## src/rtl/fw_loader_if.sv

```systemverilog
// fw_loader_if: groups the firmware loader's control, byte-stream and
// instruction-memory signals into one bundle.
//   start        : single-cycle pulse that begins a load
//   s_valid/s_data/s_ready : byte stream valid/ready handshake
//   mem_we/mem_address/mem_data : instruction-memory word write
//   cpu_reset_n  : low holds the CPU in reset
//   done/error   : load result flags
// master modport: the side that supplies the stream and consumes results.
// slave modport : the loader itself.
interface fw_loader_if #(
  parameter int CPU_WIDTH = 32
);
  logic                 start;
  logic                 s_valid;
  logic [7:0]           s_data;
  logic                 s_ready;
  logic                 mem_we;
  logic [CPU_WIDTH-1:0] mem_address;
  logic [CPU_WIDTH-1:0] mem_data;
  logic                 cpu_reset_n;
  logic                 done;
  logic                 error;

  modport master (
    output start, s_valid, s_data,
    input  s_ready, mem_we, mem_address, mem_data, cpu_reset_n, done, error
  );

  modport slave (
    input  start, s_valid, s_data,
    output s_ready, mem_we, mem_address, mem_data, cpu_reset_n, done, error
  );
endinterface

```

## src/rtl/fw_loader.sv

```systemverilog
// fw_loader: boot-time firmware writer for the CPU instruction memory.
// Packs an incoming byte stream little-endian into 32-bit words, writes each
// word to consecutive addresses, then compares a trailing 8-bit additive
// checksum. The CPU is released from reset only after a matching checksum.
// Ports:
//   clk       : system clock, rising edge
//   a_reset_n : asynchronous active-low reset
//   bus       : fw_loader_if.slave (start, byte stream, memory write, status)
module fw_loader #(
  parameter int                   CPU_WIDTH     = 32,
  parameter int                   FW_LENGTH     = 8,
  parameter logic [CPU_WIDTH-1:0] START_ADDRESS = 32'h0,
  parameter logic [CPU_WIDTH-1:0] CMD_WIDTH     = 32'h4
) (
  input  logic       clk,
  input  logic       a_reset_n,
  fw_loader_if.slave bus
);

  localparam int WCW = (FW_LENGTH > 1) ? $clog2(FW_LENGTH) : 1;
  localparam logic [WCW-1:0] LAST_WORD = WCW'(FW_LENGTH - 1);

  typedef enum logic [2:0] {
    IDLE  = 3'd0,
    LOAD  = 3'd1,
    WRITE = 3'd2,
    CHECK = 3'd3,
    DONE  = 3'd4,
    ERROR = 3'd5
  } state_t;

  state_t               state_r;
  state_t               state_next_s;
  logic                 s_ready_s;
  logic                 accept_s;
  logic                 restart_s;
  logic [1:0]           byte_cnt_r;
  logic [WCW-1:0]       word_cnt_r;
  logic [7:0]           sum_r;
  // Only the lower three bytes need holding; the fourth arrives with the write.
  logic [CPU_WIDTH-9:0] asm_r;
  logic                 mem_we_r;
  logic [CPU_WIDTH-1:0] mem_address_r;
  logic [CPU_WIDTH-1:0] mem_data_r;
  logic                 cpu_reset_n_r;
  logic                 done_r;
  logic                 error_r;

  // s_ready depends on the state register alone, never on the inputs.
  assign s_ready_s = (state_r == LOAD) || (state_r == CHECK);
  assign accept_s  = bus.s_valid && s_ready_s;
  assign restart_s = bus.start && ((state_r == IDLE) || (state_r == ERROR));

  assign bus.s_ready     = s_ready_s;
  assign bus.mem_we      = mem_we_r;
  assign bus.mem_address = mem_address_r;
  assign bus.mem_data    = mem_data_r;
  assign bus.cpu_reset_n = cpu_reset_n_r;
  assign bus.done        = done_r;
  assign bus.error       = error_r;

  // State register.
  always_ff @(posedge clk or negedge a_reset_n) begin
    if (!a_reset_n) begin
      state_r <= IDLE;
    end else begin
      state_r <= state_next_s;
    end
  end

  // Next-state decode.
  always_comb begin
    state_next_s = state_r;
    case (state_r)
      IDLE: begin
        if (bus.start) state_next_s = LOAD;
        else           state_next_s = IDLE;
      end
      LOAD: begin
        if (accept_s && (byte_cnt_r == 2'd3)) state_next_s = WRITE;
        else                                  state_next_s = LOAD;
      end
      WRITE: begin
        if (word_cnt_r == LAST_WORD) state_next_s = CHECK;
        else                         state_next_s = LOAD;
      end
      CHECK: begin
        if (accept_s) begin
          if (bus.s_data == sum_r) state_next_s = DONE;
          else                     state_next_s = ERROR;
        end else begin
          state_next_s = CHECK;
        end
      end
      DONE: state_next_s = DONE;
      ERROR: begin
        if (bus.start) state_next_s = LOAD;
        else           state_next_s = ERROR;
      end
      default: state_next_s = IDLE;
    endcase
  end

  // Counters, checksum, word assembly and the memory write port.
  // The word and its address are captured on the 4th byte so that they are
  // already stable in the WRITE cycle.
  always_ff @(posedge clk or negedge a_reset_n) begin
    if (!a_reset_n) begin
      byte_cnt_r    <= 2'd0;
      word_cnt_r    <= '0;
      sum_r         <= 8'd0;
      asm_r         <= '0;
      mem_address_r <= '0;
      mem_data_r    <= '0;
    end else if (restart_s) begin
      byte_cnt_r <= 2'd0;
      word_cnt_r <= '0;
      sum_r      <= 8'd0;
    end else if ((state_r == LOAD) && accept_s) begin
      sum_r      <= sum_r + bus.s_data;
      byte_cnt_r <= byte_cnt_r + 2'd1;
      if (byte_cnt_r == 2'd3) begin
        mem_data_r    <= {bus.s_data, asm_r};
        mem_address_r <= START_ADDRESS + CMD_WIDTH * CPU_WIDTH'(word_cnt_r);
      end else begin
        asm_r[{byte_cnt_r, 3'b000} +: 8] <= bus.s_data;
      end
    end else if ((state_r == WRITE) && (word_cnt_r != LAST_WORD)) begin
      word_cnt_r <= word_cnt_r + 1'b1;
    end
  end

  // Status outputs registered from the state being entered, so each one
  // lines up exactly with its state.
  always_ff @(posedge clk or negedge a_reset_n) begin
    if (!a_reset_n) begin
      mem_we_r      <= 1'b0;
      done_r        <= 1'b0;
      error_r       <= 1'b0;
      cpu_reset_n_r <= 1'b0;
    end else begin
      mem_we_r      <= (state_next_s == WRITE);
      done_r        <= (state_next_s == DONE);
      error_r       <= (state_next_s == ERROR);
      cpu_reset_n_r <= (state_next_s == DONE);
    end
  end

endmodule

```

## src/flat_wrapper.sv

```systemverilog
// flat-port wrapper written by rule: the top's interface ports become plain ports
module fw_loader_flat 
#(
  parameter int                   CPU_WIDTH     = 32,
  parameter int                   FW_LENGTH     = 8,
  parameter logic [CPU_WIDTH-1:0] START_ADDRESS = 32'h0,
  parameter logic [CPU_WIDTH-1:0] CMD_WIDTH     = 32'h4
)
  (clk, a_reset_n, bus_start, bus_s_valid, bus_s_data, bus_s_ready, bus_mem_we, bus_mem_address, bus_mem_data, bus_cpu_reset_n, bus_done, bus_error);
  fw_loader_if #(.CPU_WIDTH(CPU_WIDTH)) bus_i ();
  input  logic clk;
  input  logic a_reset_n;
  input wire logic [$bits(bus_i.start)-1:0] bus_start;
  input wire logic [$bits(bus_i.s_valid)-1:0] bus_s_valid;
  input wire logic [$bits(bus_i.s_data)-1:0] bus_s_data;
  output wire logic [$bits(bus_i.s_ready)-1:0] bus_s_ready;
  output wire logic [$bits(bus_i.mem_we)-1:0] bus_mem_we;
  output wire logic [$bits(bus_i.mem_address)-1:0] bus_mem_address;
  output wire logic [$bits(bus_i.mem_data)-1:0] bus_mem_data;
  output wire logic [$bits(bus_i.cpu_reset_n)-1:0] bus_cpu_reset_n;
  output wire logic [$bits(bus_i.done)-1:0] bus_done;
  output wire logic [$bits(bus_i.error)-1:0] bus_error;
  assign bus_i.start = bus_start;
  assign bus_i.s_valid = bus_s_valid;
  assign bus_i.s_data = bus_s_data;
  assign bus_s_ready = bus_i.s_ready;
  assign bus_mem_we = bus_i.mem_we;
  assign bus_mem_address = bus_i.mem_address;
  assign bus_mem_data = bus_i.mem_data;
  assign bus_cpu_reset_n = bus_i.cpu_reset_n;
  assign bus_done = bus_i.done;
  assign bus_error = bus_i.error;
  fw_loader #(.CPU_WIDTH(CPU_WIDTH), .FW_LENGTH(FW_LENGTH), .START_ADDRESS(START_ADDRESS), .CMD_WIDTH(CMD_WIDTH)) u_core (.clk(clk), .a_reset_n(a_reset_n), .bus(bus_i));
endmodule
```

## config.mk

```make
export PLATFORM = ihp-sg13g2
export DESIGN_NAME = fw_loader_flat
export DESIGN_NICKNAME = d
export VERILOG_FILES = /design/src/rtl/fw_loader_if.sv /design/src/rtl/fw_loader.sv /design/src/flat_wrapper.sv
export SDC_FILE = /design/constraint.sdc
export NUM_CORES = 1
export LEC_CHECK = 0
export ABC_CLOCK_PERIOD_IN_PS = 1600
export CORE_ASPECT_RATIO = 2
export CORE_MARGIN = 20
export CORE_UTILIZATION = 60
export DETAILED_ROUTE_END_ITERATION = 8
export DONT_BUFFER_PORTS = 1
export PLACE_DENSITY = 0.8
export SETUP_SLACK_MARGIN = 0.2
export SLEW_MARGIN = 5
export SYNTH_ARGS = -nofsm -noshare
export SYNTH_HDL_FRONTEND = slang
export SYNTH_SLANG_ARGS = --single-unit
```

## constraint.sdc

```tcl
create_clock -name clk -period 1.6 [get_ports clk]
set_input_delay 0.24 -clock clk [delete_from_list [all_inputs] [get_ports clk]]
set_output_delay 0.24 -clock clk [all_outputs]
set_load 0.03 [all_outputs]
```

### Word-level counts from Yosys, hierarchy flattened

Index checks and enable logic that the tools add are counted.

| word-level totals | value |
|---|---|
| register bits after elaboration | 78 |
| latch bits | 0 |
| bits in writable memories | 0 |
| ROM bits | 0 |
| input port bits | 12 |
| memories | 0 |

| operators by class | value |
|---|---|
| add/subtract/negate cells | 4 |
| multiply operators | 0 |
| div/mod/pow operators | 0 |
| magnitude comparators | 0 |
| equality and inequality tests | 13 |
| shift-type cells | 2 |
| mux-type cells | 15 |
| bitwise gates (word level) | 2 |
| reduce and logical (&&, ||, !) cells | 13 |

Operators by type and width:

| cell | count |
|---|---|
| bitwise mux 24 bit | 1 |
| variable shift 8 x 7 -> 24 bit, first input constant | 1 |
| variable part select 8 x 7 -> 24 bit | 1 |
| one-hot mux 3 bit (6 select lines) | 1 |
| 2-to-1 mux 8 bit | 2 |
| == test 3 bit, second input constant | 5 |
| 2-to-1 mux 3 bit | 5 |
| == test 3 x 2 -> 1 bit, second input constant | 3 |
| adder 8 bit | 1 |
| == test 8 bit | 1 |
| 2-to-1 mux 2 bit | 4 |
| negator 5 -> 7 bit | 1 |
| AND reduction 3 bit | 2 |
| logical AND 1 bit | 5 |
| nonzero test 2 bit | 2 |
| adder 3 x 1 -> 3 bit, second input constant | 1 |
| == test 3 x 1 -> 1 bit, second input constant | 1 |
| zero test 3 bit | 1 |
| inequality test 3 bit, second input constant | 1 |
| adder 2 x 1 -> 2 bit, second input constant | 1 |
| == test 2 bit, second input constant | 1 |
| logical OR 1 bit | 2 |
| 2-to-1 mux 1 bit | 2 |
| inequality test 2 x 1 -> 1 bit, second input constant | 1 |
| other kinds (2) | 3 |

### Logic depth before layout (Yosys ltp)

Gate-level depths: netlist of the first run.

| logic depth | value |
|---|---|
| word-level depth | 7 |
| depth in mapped cells | 8 |
| depth with buffers taken out | 7 |

### Worst setup path after synthesis of the first run

No wires, ideal clock.

| timing path | value |
|---|---|
| path type | input to register |
| from | in bus_s_data[0] |
| to | reg u_core.sum_r[7] |
| library setup time | 0.121 ns |
| data arrival time | 1.137 ns |
| data required time | 1.479 ns |
| path slack | 0.341 ns |
| stages on the path | 8 |
| path through | buf_8 > a21o_1 > a21o_1 > a221oi_1 > o21ai_1 > a22oi_1 > mux2_1 > nand4_1 |

| on the way | value |
|---|---|
| word-level cells in the longest chain between the ends | 3 |

RTL lines:

| element | line | source |
|---|---|---|
| from (decl) | flat_wrapper.sv:15 | `input wire logic [$bits(bus_i.s_data)-1:0] bus_s_data;` |
| adder 8 bit | fw_loader.sv:120 | `sum_r <= sum_r + bus.s_data;` |
| 2-to-1 mux 8 bit | fw_loader.sv:119 | `end else if ((state_r == LOAD) && accept_s) begin` |
| 2-to-1 mux 8 bit | fw_loader.sv:115 | `end else if (restart_s) begin` |
| to (signal assigned) | fw_loader.sv:120 |  |
| to (decl) | fw_loader.sv:39 | `logic [7:0] sum_r;` |

No other way between the ends. The select of a mux whose other input is x is not followed.
A chain may end at the register's enable or synchronous reset.

### Final worst setup path of the first run

| timing path | value |
|---|---|
| from | reg u_core.sum_r[0] |
| to | reg u_core.sum_r[7] |

| on the way | value |
|---|---|
| word-level cells in the longest chain between the ends | 3 |

RTL lines:

| element | line |
|---|---|
| adder 8 bit | fw_loader.sv:120 |
| 2-to-1 mux 8 bit | fw_loader.sv:119 |
| 2-to-1 mux 8 bit | fw_loader.sv:115 |

No other way between the ends. The select of a mux whose other input is x is not followed.

==> results of run 1 <==
## timing repair
item / CTS / global route
endpoints found under the setup margin: 0 / 12
gates resized for setup: 0 / 1
setup buffers: 0 / 1
## power by group through the flow
stage	sequential, W	clock (W)	combinational [W]
after floorplan	0.00444	0	0.00110
after global placement	0.00461	0	0.00119
after detailed placement	0.00462	0	0.00123
after CTS	0.00461	0.00213	0.00125
after global routing	0.00468	0.00221	0.00140
final	0.00457	0.00210	0.00127
## placed cells by master, fill, tap and decap left out, types with 9 or more instances in the layout
master,n
sg13g2_buf_1,9
sg13g2_tielo,29
sg13g2_a21oi_1,10
sg13g2_o21ai_1,16
sg13g2_inv_1,11
sg13g2_nand2_1,25
sg13g2_mux2_1,57
sg13g2_nor2_1,15
sg13g2_buf_16,16
sg13g2_dfrbpq_1,78
## through the flow
step | total power [W] | hold slack, ps
2_1_floorplan | 0.00554 | 290
3_5_place_dp | 0.00585 | 310
3_3_place_gp | 0.00580 | 307
6_report | 0.00795 | 50.9
5_1_grt | 0.00828 | 48.4
4_1_cts | 0.00798 | 62.4
## worst min-delay path by stage
stage | startpoint | to | slack (ps) | depth (start not counted)
final | a_reset_n | u_core.bus.mem_address[3] | 50 | 0
after global routing | a_reset_n | u_core.bus.mem_address[3] | 50 | 0
after CTS | bus_s_data[5] | u_core.bus.mem_data[29] | 60 | 1
after detailed placement | u_core.asm_r[14] | u_core.bus.mem_data[14] | 310 | 1
after global placement | u_core.asm_r[12] | u_core.bus.mem_data[12] | 310 | 1
after floorplan | u_core.word_cnt_r[2] | u_core.word_cnt_r[2] | 290 | 2
## flip-flops by register name, summed over array words and instances, names as in the netlist
name                    flops
u_core.word_cnt_r           3
u_core.bus.cpu_reset_n      1
u_core.asm_r               24
u_core.state_r              3
u_core.sum_r                8
u_core.bus.mem_address      3
u_core.byte_cnt_r           2
u_core.bus.mem_we           1
u_core.bus.mem_data        32
u_core.bus.error            1
## routing by layer
metal | GRT usage (%) | share of wire [%] | vias to the layer above
Metal1 | - | - | 1162
Metal2 | 21.3 | 58 | 1067
Metal3 | 9.72 | 37 | 92
Metal4 | 0.405 | 5.5 | 2
Metal5 | 0 | 0.19 | -
## worst register-to-register path, stage delays in order (launching register included)
cell	delay (ps)
sg13g2_dfrbpq_1	210
sg13g2_a21o_1	150
sg13g2_a21o_1	140
sg13g2_a221oi_1	200
sg13g2_o21ai_1	150
sg13g2_a22oi_1	120
sg13g2_mux2_1	130
sg13g2_nand4_1	100
## cell type report
type / count / area, µm²
clock buffer: 17 / 749
clock inverter: 2 / 10.9
fill: 466 / 3300
inverter: 9 / 49.0
multi-input combinational: 193 / 2400
sequential: 78 / 3820
tie: 29 / 210
timing repair buffer: 14 / 151
## logic make-up after synthesis
| family | count (synthesis) |
|---|---|
| AND/OR/NAND/NOR | 88 |
| flip-flops | 78 |
| multiplexers | 61 |
| buffers and inverters | 54 |
| AO/OA/AOI/OAI | 38 |
| XOR/XNOR | 6 |
| other | 1 |
==> flow_summary_export.csv, run 1 <==
group,metric,value,unit
critical_path,timing.critical_path.from,"u_core.sum_r[0]",
route,ant_nets,0,
grt,vias_in_the_first_global_route,2375,
critical_path,r2r-start,"u_core.sum_r[0]",
placed_design,dp.cells,322,
power,p_seq_share,57.6,%
synthesis,syn_avg_cell_area,20.5,µm²
timing,report.final.setup_viol,0,
die,start_util,62.6,%
synthesis,fraction_of_synthesized_cell_area_taken_by_the_top_area_cell_type,57.1,%
synthesis,synth_area,6690,µm²
power,power_per_cell_area,1080,nW/µm²
critical_path,worst_reg_to_reg_setup_slack,260,ps
clocking,cts_inserted_buffers,17,
clocking,clock_sink_count,78,
route,viasPerCell,6.79,
clocking,hold_buffers,0,
timing,setup_ws,263,ps
grt,grt_first_pass_wirelength,17200,µm
timing,max_slew.worst_pin.slew,333,ps
placed_design,dpl_worst_slack,292,ps
grt,grt_total_usage,7.56,%
placed_design,placement_stage_cell_area,6600,µm²
critical_path,cpMostUsedCell,"sg13g2_a21o_1",
die,dieHeight,189,µm
critical_path,timing.critical_path.fanout_max,6,
critical_path,critical_path_cell_count,7,
finish,fin_util,69.2,%
critical_path,capture_instance_of_the_worst_register_to_register_path,"u_core.sum_r[7]",
synthesis,synth-seq-cells,78,
clocking,ctsHtreeMaxLevel,4,
critical_path,cp_data_arrival_time,1490,ps
finish,layout-area-overhead-vs-synth,10.5,%
timing,fin_skew,6.62,ps
route,metal3RoutedLength,4140,µm
placed_design,globalplace.congestion,0.601,
timing,setup_tns,0,ps
grt,largest_net_degree_at_the_start_of_global_routing,79,
critical_path,crit_path_capture,"u_core.sum_r[7]",
route,drt_iter0_markers,156,
placed_design,place.detailed.hpwl,8400,µm
timing,final.period_utilization,83.6,%
synthesis,synth_top_cells_by_area,"sg13g2_dfrbpq_1, sg13g2_mux2_1, sg13g2_buf_1",
power,power.static_leakage,261,nW
synthesis,synthDistinctLibCells,32,
timing,finalHoldViolations,0,
synthesis,synth_compound_gate_area_share,5.91,%
hold_path,min-delay-path-class,"in -> async",
power,total_switching_power,0.00192,W
synthesis,synth_top_flop_cell,"sg13g2_dfrbpq_1",
timing,slew_violations,0,
finish,post_route_cells_drive_above_1_share,9.94,%
grt,grt-ovfl-total,0,
die,die_w,115,µm
timing,final_period_minus_worst_setup_slack,1340,ps
power,pwr-share-clk,26.4,%
synthesis,combinational_family_with_the_most_area_after_synthesis,"multiplexers",
critical_path,critical_path_class,"reg -> reg",
critical_path,timing.critical_path.to_type,"register",
clocking,worstSkewPairLatency,290,ps
finish,layoutNonFillerInstCount,342,
status,violations,"max-fanout violations",
timing,clock.fmax,0.748,GHz
route,routed_wirelength,11300,µm
route,vias,2323,
route,routedLengthmetal2,6530,µm
synthesis,area_share_of_xor_xnor_cells_in_the_synthesized_design,1.30,%
synthesis,seq_area_frac_synth,57.1,%
die,fp.coreArea,10700,µm²
power,cellInternalPower,0.00603,W
clocking,maximum_buffer_depth_of_the_clock_tree,2,
synthesis,synthTopCellsByCount,"sg13g2_dfrbpq_1, sg13g2_mux2_1, sg13g2_buf_1, sg13g2_nand2_1, sg13g2_o21ai_1",
synthesis,ys.warnings.count,1,
synthesis,synth.most_common_cell,"sg13g2_dfrbpq_1",
critical_path,critical_path.top_delay_family,"compound AO/OA/AOI/OAI gates",
clocking,cts_root_buffer,"sg13g2_buf_8",
critical_path,number_of_buffer_and_inverter_instances_along_the_worst_setup_path,0,
status,status,"complete, but fails checks",
clocking,clkSlewWorstSetupHoldPaths,30,ps
clocking,tritoncts_clock_tree,"built",
route,drc_errors,0,
die,ios,81,
timing,grt_setup_unrepaired,"yes",
die,std_cell_rows,38,
timing,slew_headroom,86.7,%
power,worst_ir_drop_vdd,0.0108,V
critical_path,crit_path_cell_trace,"a21o_1 > a21o_1 > a221oi_1 > o21ai_1 > a22oi_1 > mux2_1 > nand4_1",
critical_path,cp_slowest_cell,"sg13g2_dfrbpq_1",
die,tap-cell-count,0,
power,power_frac_comb,16.0,%
finish,stdcell_area,7390,µm²
power,p_sw_share,24.1,%
critical_path,critical_path.max_stage_delay,210,ps
finish,final_net_count,354,
synthesis,area_share_of_and_or_nand_nor_cells_after_synthesis,11.9,%
synthesis,synth_top_cell_by_area,"sg13g2_dfrbpq_1",
run,cap_violations,0,
grt,antenna_found_initial,0,
route,wl_metal4,618,µm
timing,max_fanout_violation_count,1,
critical_path,worstSetupStartpointType,"register",
critical_path,timing.critical_path.required,1760,ps
route,wl_per_cell,33.1,µm
placed_design,io_buffer_count,0,
route,drtPass1Iterations,4,
finish,n_antenna_cell,0,
synthesis,synth_mux_area_share,16.7,%
synthesis,post_synth_inst_count,326,
die,dieArea,21700,µm²
critical_path,r2r.worst_path.cells,7,
Note: power is estimated with default switching activity, not from simulation.
==> inputs of run 2 (changes only) <==
--- a/config.mk
+++ b/config.mk
@@ -5,7 +5,7 @@
 export SDC_FILE = /design/constraint.sdc
 export NUM_CORES = 1
 export LEC_CHECK = 0
-export ABC_CLOCK_PERIOD_IN_PS = 1600
+export ABC_CLOCK_PERIOD_IN_PS = 1400
 export CORE_ASPECT_RATIO = 2
 export CORE_MARGIN = 20
 export CORE_UTILIZATION = 60
==> constraint.sdc (replaced) <==
create_clock -name clk -period 1.4 [get_ports clk]
set_input_delay 0.21 -clock clk [delete_from_list [all_inputs] [get_ports clk]]
set_output_delay 0.21 -clock clk [all_outputs]
set_load 0.03 [all_outputs]
==> run 2 against run 1 <==
  * The flow still finishes with violations (max-fanout violations)
  * Via count up 2.1%
  * First-iteration DRC count shrank 22%
  * Maximum frequency is 9.6% higher
  * Global-route usage down 0.12 points
  * Sequential power grew 14%
==> flow_summary_export.csv, run 2 (synthesis gave the netlist of run 1 again) <==
group,metric,value,unit
route,routed_wirelength,11100,µm
placed_design,placement_stage_cell_area,6630,µm²
die,ios,81,
die,tap-cell-count,0,
critical_path,cp_slowest_cell,"sg13g2_dfrbpq_2",
status,violations,"max-fanout violations",
clocking,clkSlewWorstSetupHoldPaths,30,ps
power,post-layout-total-power,0.00912,W
route,drtPass1Iterations,4,
grt,largest_net_degree_at_the_start_of_global_routing,79,
grt,antenna_found_initial,0,
die,std_cell_rows,38,
grt,grt_first_pass_wirelength,16900,µm
critical_path,cpMostUsedCell,"sg13g2_a21o_1",
finish,area.sequential,3830,µm²
timing,fin_skew,13.4,ps
timing,final.period_utilization,87.2,%
timing,max_slew.worst_pin.slew,276,ps
critical_path,timing.critical_path.to_type,"register",
placed_design,dpl_worst_slack,134,ps
power,power.static_leakage,259,nW
route,vias,2372,
die,fp.coreArea,10700,µm²
critical_path,crit_path_cell_trace,"a21o_1 > a21o_1 > a221oi_1 > o21ai_1 > a22oi_1 > mux2_1 > nand4_1",
timing,setup_ws,180,ps
timing,slew_violations,0,
grt,grt_total_usage,7.44,%
route,wl_per_cell,31.2,µm
clocking,hold_buffers,0,
hold_path,min-delay-path-class,"in -> async",
route,drt_iter0_markers,122,
finish,n_antenna_cell,0,
clocking,tritoncts_clock_tree,"built",
power,worst_ir_drop_vdd,0.0166,V
die,dieArea,21700,µm²
clocking,cts_root_buffer,"sg13g2_buf_8",
placed_design,place.detailed.hpwl,8350,µm
grt,vias_in_the_first_global_route,2405,
clocking,maximum_buffer_depth_of_the_clock_tree,2,
power,power_per_cell_area,1210,nW/µm²
finish,final_net_count,368,
finish,flip_flop_count_of_the_largest_register_after_layout,32,
timing,setup_tns,0,ps
die,start_util,62.6,%
finish,layout-area-overhead-vs-synth,12.3,%
critical_path,worstSetupStartpointType,"register",
finish,multi_input_area,2410,µm²
timing,clock.fmax,0.820,GHz
placed_design,globalplace.congestion,0.591,
placed_design,dp.cells,328,
grt,grt-ovfl-total,0,
die,die_w,115,µm
run,cap_violations,0,
timing,max_fanout_violation_count,1,
critical_path,cp_data_arrival_time,1390,ps
timing,report.final.setup_viol,0,
status,status,"complete, but fails checks",
finish,layout_commonest_cell,"sg13g2_dfrbpq_1",
timing,final_period_minus_worst_setup_slack,1220,ps
finish,post_route_cells_drive_above_1_share,12.1,%
timing,slew_headroom,89.0,%
timing,grt_setup_unrepaired,"yes",
clocking,worstSkewPairLatency,300,ps
finish,stdcell_area,7520,µm²
critical_path,critical_path.max_stage_delay,200,ps
route,ant_nets,0,
finish,final_cell_mix,"sg13g2_dfrbpq_1, sg13g2_mux2_1, sg13g2_tielo, sg13g2_nand2_1, sg13g2_buf_1",
timing,finalHoldViolations,0,
finish,fillers,435,
clocking,ctsHtreeMaxLevel,4,
finish,layoutNonFillerInstCount,356,
clocking,cts_inserted_buffers,17,
critical_path,timing.critical_path.required,1570,ps
placed_design,io_buffer_count,0,
critical_path,critical_path_class,"reg -> reg",
clocking,clock_sink_count,78,
route,drc_errors,0,
die,dieHeight,189,µm
critical_path,timing.critical_path.fanout_max,6,
route,viasPerCell,6.66,
run 2: changes by cell type in the layout (fill, tap and decap cells not counted), sizes merged:
| cell | previous run | this run |
|---|---|---|
| buf | 31 | 45 |
run 2: path summary, 6_finish.rpt:
check | depth (start not counted) | startpoint | end | slack (ps)
worst min register to register | 1 | u_core.sum_r[0] | u_core.sum_r[0] | 310
worst max register to register | 7 | u_core.sum_r[0] | u_core.sum_r[7] | 180
worst max-delay path | 7 | u_core.sum_r[0] | u_core.sum_r[7] | 180
worst min-delay path | 0 | a_reset_n | u_core.asm_r[1] | 20
min in group clk | 2 | bus_s_data[0] | u_core.sum_r[0] | 30
max in group asynchronous | 0 | a_reset_n | u_core.bus.mem_data[23] | 1330
run 2: cell type report:
class | count | area share, %
sequential | 78 | 50.9
clock buffer | 17 | 9.97
tie | 29 | 2.80
timing repair buffer | 28 | 3.45
clock inverter | 2 | 0.145
multi-input combinational | 193 | 32.1
inverter | 9 | 0.652
run 2: stage by stage:
step / util [%] / hold WS, ps
floorplan: - / 290
global placement: 62.1 / 307
detailed placement: 62.1 / 308
CTS: 69.5 / 11.9
global route: 70.3 / 8.32
finish: 70.3 / 23.9
run 2: routing by layer:
metal | global-route usage (%) | routed length, µm | part of all wire (%)
Metal5 | 0 | 0 | 0
Metal4 | 0.320 | 517 | 4.7
Metal3 | 9.84 | 4240 | 38
Metal2 | 20.7 | 6340 | 57
run 2: worst max-delay path, delay by kind of cell (launching register included):
family	cells	cell delay, ps
AOI/OAI and AO/OA	5	670
DFF	1	200
muxes	1	190
and+or+nand+nor	1	40
run 2: power by group:
| group | total (W) | internal [W] | switching [W] |
|---|---|---|---|
| registers | 0.00523 | 0.00437 | 0.000858 |
| clock network | 0.00239 | 0.00171 | 0.000681 |
| logic | 0.00151 | 0.000863 | 0.000642 |
| total | 0.00912 | 0.00694 | 0.00218 |
run 2: timing repair:
| item | CTS | global route |
|---|---|---|
| setup buffers | 2 | 7 |
| setup endpoints to repair | 20 | 70 |
| resized for setup | 4 | 9 |
| pin swaps | 5 | 8 |
==> inputs of run 3 (changes only) <==
--- a/config.mk
+++ b/config.mk
@@ -9,6 +9,7 @@
 export CORE_ASPECT_RATIO = 2
 export CORE_MARGIN = 20
 export CORE_UTILIZATION = 60
+export CTS_BUF_LIST = sg13g2_buf_16
 export DETAILED_ROUTE_END_ITERATION = 8
 export DONT_BUFFER_PORTS = 1
 export PLACE_DENSITY = 0.8
==> run 3 against run 2 <==
  * The run still ends with max-fanout violations unresolved
  * Register-to-register slack got worse by 70 ps
  * Utilization increased by 0.22 points
  * Via count decreased by 0.13%
  * Non-clock buffer count decreased by 2
  * Global-route usage about the same
  * Wire length increased by 0.50%
  * Count of clock-buffer cells in the layout unchanged
  * Clock skew increased by 1.1 ps
  * Total power increased by 0.60%
  * Largest cell class unchanged
==> flow_summary_export.csv, run 3 (synthesis gave the netlist of run 1 again) <==
group,metric,value,unit
critical_path,cpMostUsedCell,"sg13g2_a21o_1",
run,cap_violations,0,
timing,finalHoldViolations,0,
die,dieHeight,189,µm
route,wl_per_cell,31.5,µm
grt,grt-ovfl-total,0,
finish,post_route_cells_drive_above_1_share,13.6,%
die,die_w,115,µm
placed_design,globalplace.congestion,0.591,
timing,slew_violations,0,
critical_path,critical_path.max_stage_delay,230,ps
die,start_util,62.6,%
finish,fin_util,70.5,%
critical_path,number_of_buffer_and_inverter_instances_along_the_worst_setup_path,0,
power,total_switching_power,0.00219,W
timing,setup_tns,0,ps
timing,final_period_minus_worst_setup_slack,1290,ps
grt,vias_in_the_first_global_route,2394,
die,dieArea,21700,µm²
clocking,ctsHtreeMaxLevel,4,
power,power_per_cell_area,1220,nW/µm²
route,wl_metal4,660,µm
route,routedLengthmetal2,6260,µm
route,drtPass1Iterations,4,
power,p_sw_share,23.9,%
route,drt_iter0_markers,111,
critical_path,timing.critical_path.to_type,"register",
finish,flip_flop_count_of_the_largest_register_after_layout,32,
die,tap-cell-count,0,
finish,final_net_count,366,
timing,fin_skew,14.5,ps
finish,fillers,439,
clocking,clock_sink_count,78,
route,routed_wirelength,11100,µm
die,fp.coreArea,10700,µm²
critical_path,timing.critical_path.required,1490,ps
clocking,hold_buffers,0,
timing,report.final.setup_viol,0,
route,metal3RoutedLength,4230,µm
power,power.static_leakage,257,nW
route,drc_errors,0,
power,cellInternalPower,0.00699,W
finish,area.sequential,3830,µm²
critical_path,r2r-start,"u_core.sum_r[0]",
route,viasPerCell,6.69,
timing,final.period_utilization,92.3,%
clocking,tritoncts_clock_tree,"built",
grt,antenna_found_initial,0,
power,pwr-share-clk,26.5,%
critical_path,cp_data_arrival_time,1380,ps
critical_path,crit_path_cell_trace,"a21o_1 > a21o_1 > a221oi_1 > o21ai_1 > a22oi_1 > mux2_1 > nand4_1",
finish,final_cell_mix,"sg13g2_dfrbpq_1, sg13g2_mux2_1, sg13g2_tielo, sg13g2_nand2_1, sg13g2_buf_16",
finish,layout_commonest_cell,"sg13g2_dfrbpq_1",
critical_path,critical_path.top_delay_family,"compound AO/OA/AOI/OAI gates",
hold_path,min-delay-path-class,"in -> async",
power,worst_ir_drop_vdd,0.0625,V
finish,n_antenna_cell,0,
timing,max_slew.worst_pin.slew,276,ps
critical_path,worstSetupStartpointType,"register",
placed_design,dpl_worst_slack,134,ps
grt,largest_net_degree_at_the_start_of_global_routing,79,
critical_path,cp_slowest_cell,"sg13g2_a221oi_1",
clocking,maximum_buffer_depth_of_the_clock_tree,2,
timing,setup_ws,108,ps
clocking,clkSlewWorstSetupHoldPaths,20,ps
route,vias,2369,
placed_design,place.detailed.hpwl,8350,µm
clocking,worstSkewPairLatency,220,ps
die,std_cell_rows,38,
grt,grt_total_usage,7.41,%
timing,max_fanout_violation_count,1,
clocking,cts_inserted_buffers,17,
power,post-layout-total-power,0.00918,W
critical_path,timing.critical_path.from,"u_core.sum_r[0]",
timing,fin_hold_ws,103,ps
timing,grt_setup_unrepaired,"yes",
finish,layout-area-overhead-vs-synth,12.7,%
placed_design,io_buffer_count,0,
status,status,"complete, but fails checks",
die,ios,81,
status,violations,"max-fanout violations",
power,power_frac_comb,16.5,%
clocking,cts_root_buffer,"sg13g2_buf_16",
power,p_seq_share,57.0,%
finish,multi_input_area,2420,µm²
timing,slew_headroom,89.0,%
critical_path,timing.critical_path.fanout_max,6,
critical_path,critical_path_class,"reg -> reg",
timing,clock.fmax,0.774,GHz
route,ant_nets,0,
grt,grt_first_pass_wirelength,16900,µm
## run 3: cell types whose count changed in the layout (fill, tap and decap cells not counted), sizes merged
| cell | change |
|---|---|
| buf | -2 |
## run 3: final cells by class
class	instances	share of cell area, %
clock buffer	17	10.2
tie	29	2.79
multi-input combinational	193	32.1
clock inverter	2	0.144
inverter	9	0.698
timing repair buffer	26	3.27
sequential	78	50.8
## run 3: path summary, 6_finish.rpt
kind / end / slack (ps) / cells after the start
setup / recovery: u_core.sum_r[7] / 110 / 7
max in group asynchronous: u_core.bus.mem_data[23] / 1250 / 0
setup reg to reg: u_core.sum_r[7] / 110 / 7
min in group clk: u_core.sum_r[0] / 110 / 2
hold / removal: u_core.asm_r[1] / 100 / 0
hold reg to reg: u_core.sum_r[0] / 310 / 1
## run 3: through the flow
stage | cells | area [µm²]
after global routing | 354 | 7540
final | 354 | 7540
after global placement | 328 | 6630
after floorplan | 354 | 6890
after detailed placement | 328 | 6630
after CTS | 349 | 7450
## run 3: per-layer routing
| layer | global-route usage, % | up-vias | share of wire [%] |
|---|---|---|---|
| Metal1 | - | 1194 | - |
| Metal2 | 20.3 | 1095 | 56 |
| Metal3 | 9.86 | 80 | 38 |
| Metal4 | 0.512 | 0 | 5.9 |
| Metal5 | 0 | - | 0 |
## run 3: timing repair
| action | 4_1_cts | 5_1_grt |
|---|---|---|
| resized for setup | 2 | 16 |
| hold endpoints to repair | 0 | 0 |
| pin swaps | 2 | 10 |
| setup endpoints to repair | 24 | 69 |
| setup buffers | 2 | 5 |
## run 3: power by group through the flow
stage                     clock, W  combinational (W)  sequential [W]
final                      0.00243            0.00152         0.00523
after global routing       0.00256            0.00167         0.00534
after CTS                  0.00246            0.00144         0.00526
after detailed placement         0            0.00141         0.00528
after global placement           0            0.00138         0.00527
after floorplan                  0            0.00126         0.00507
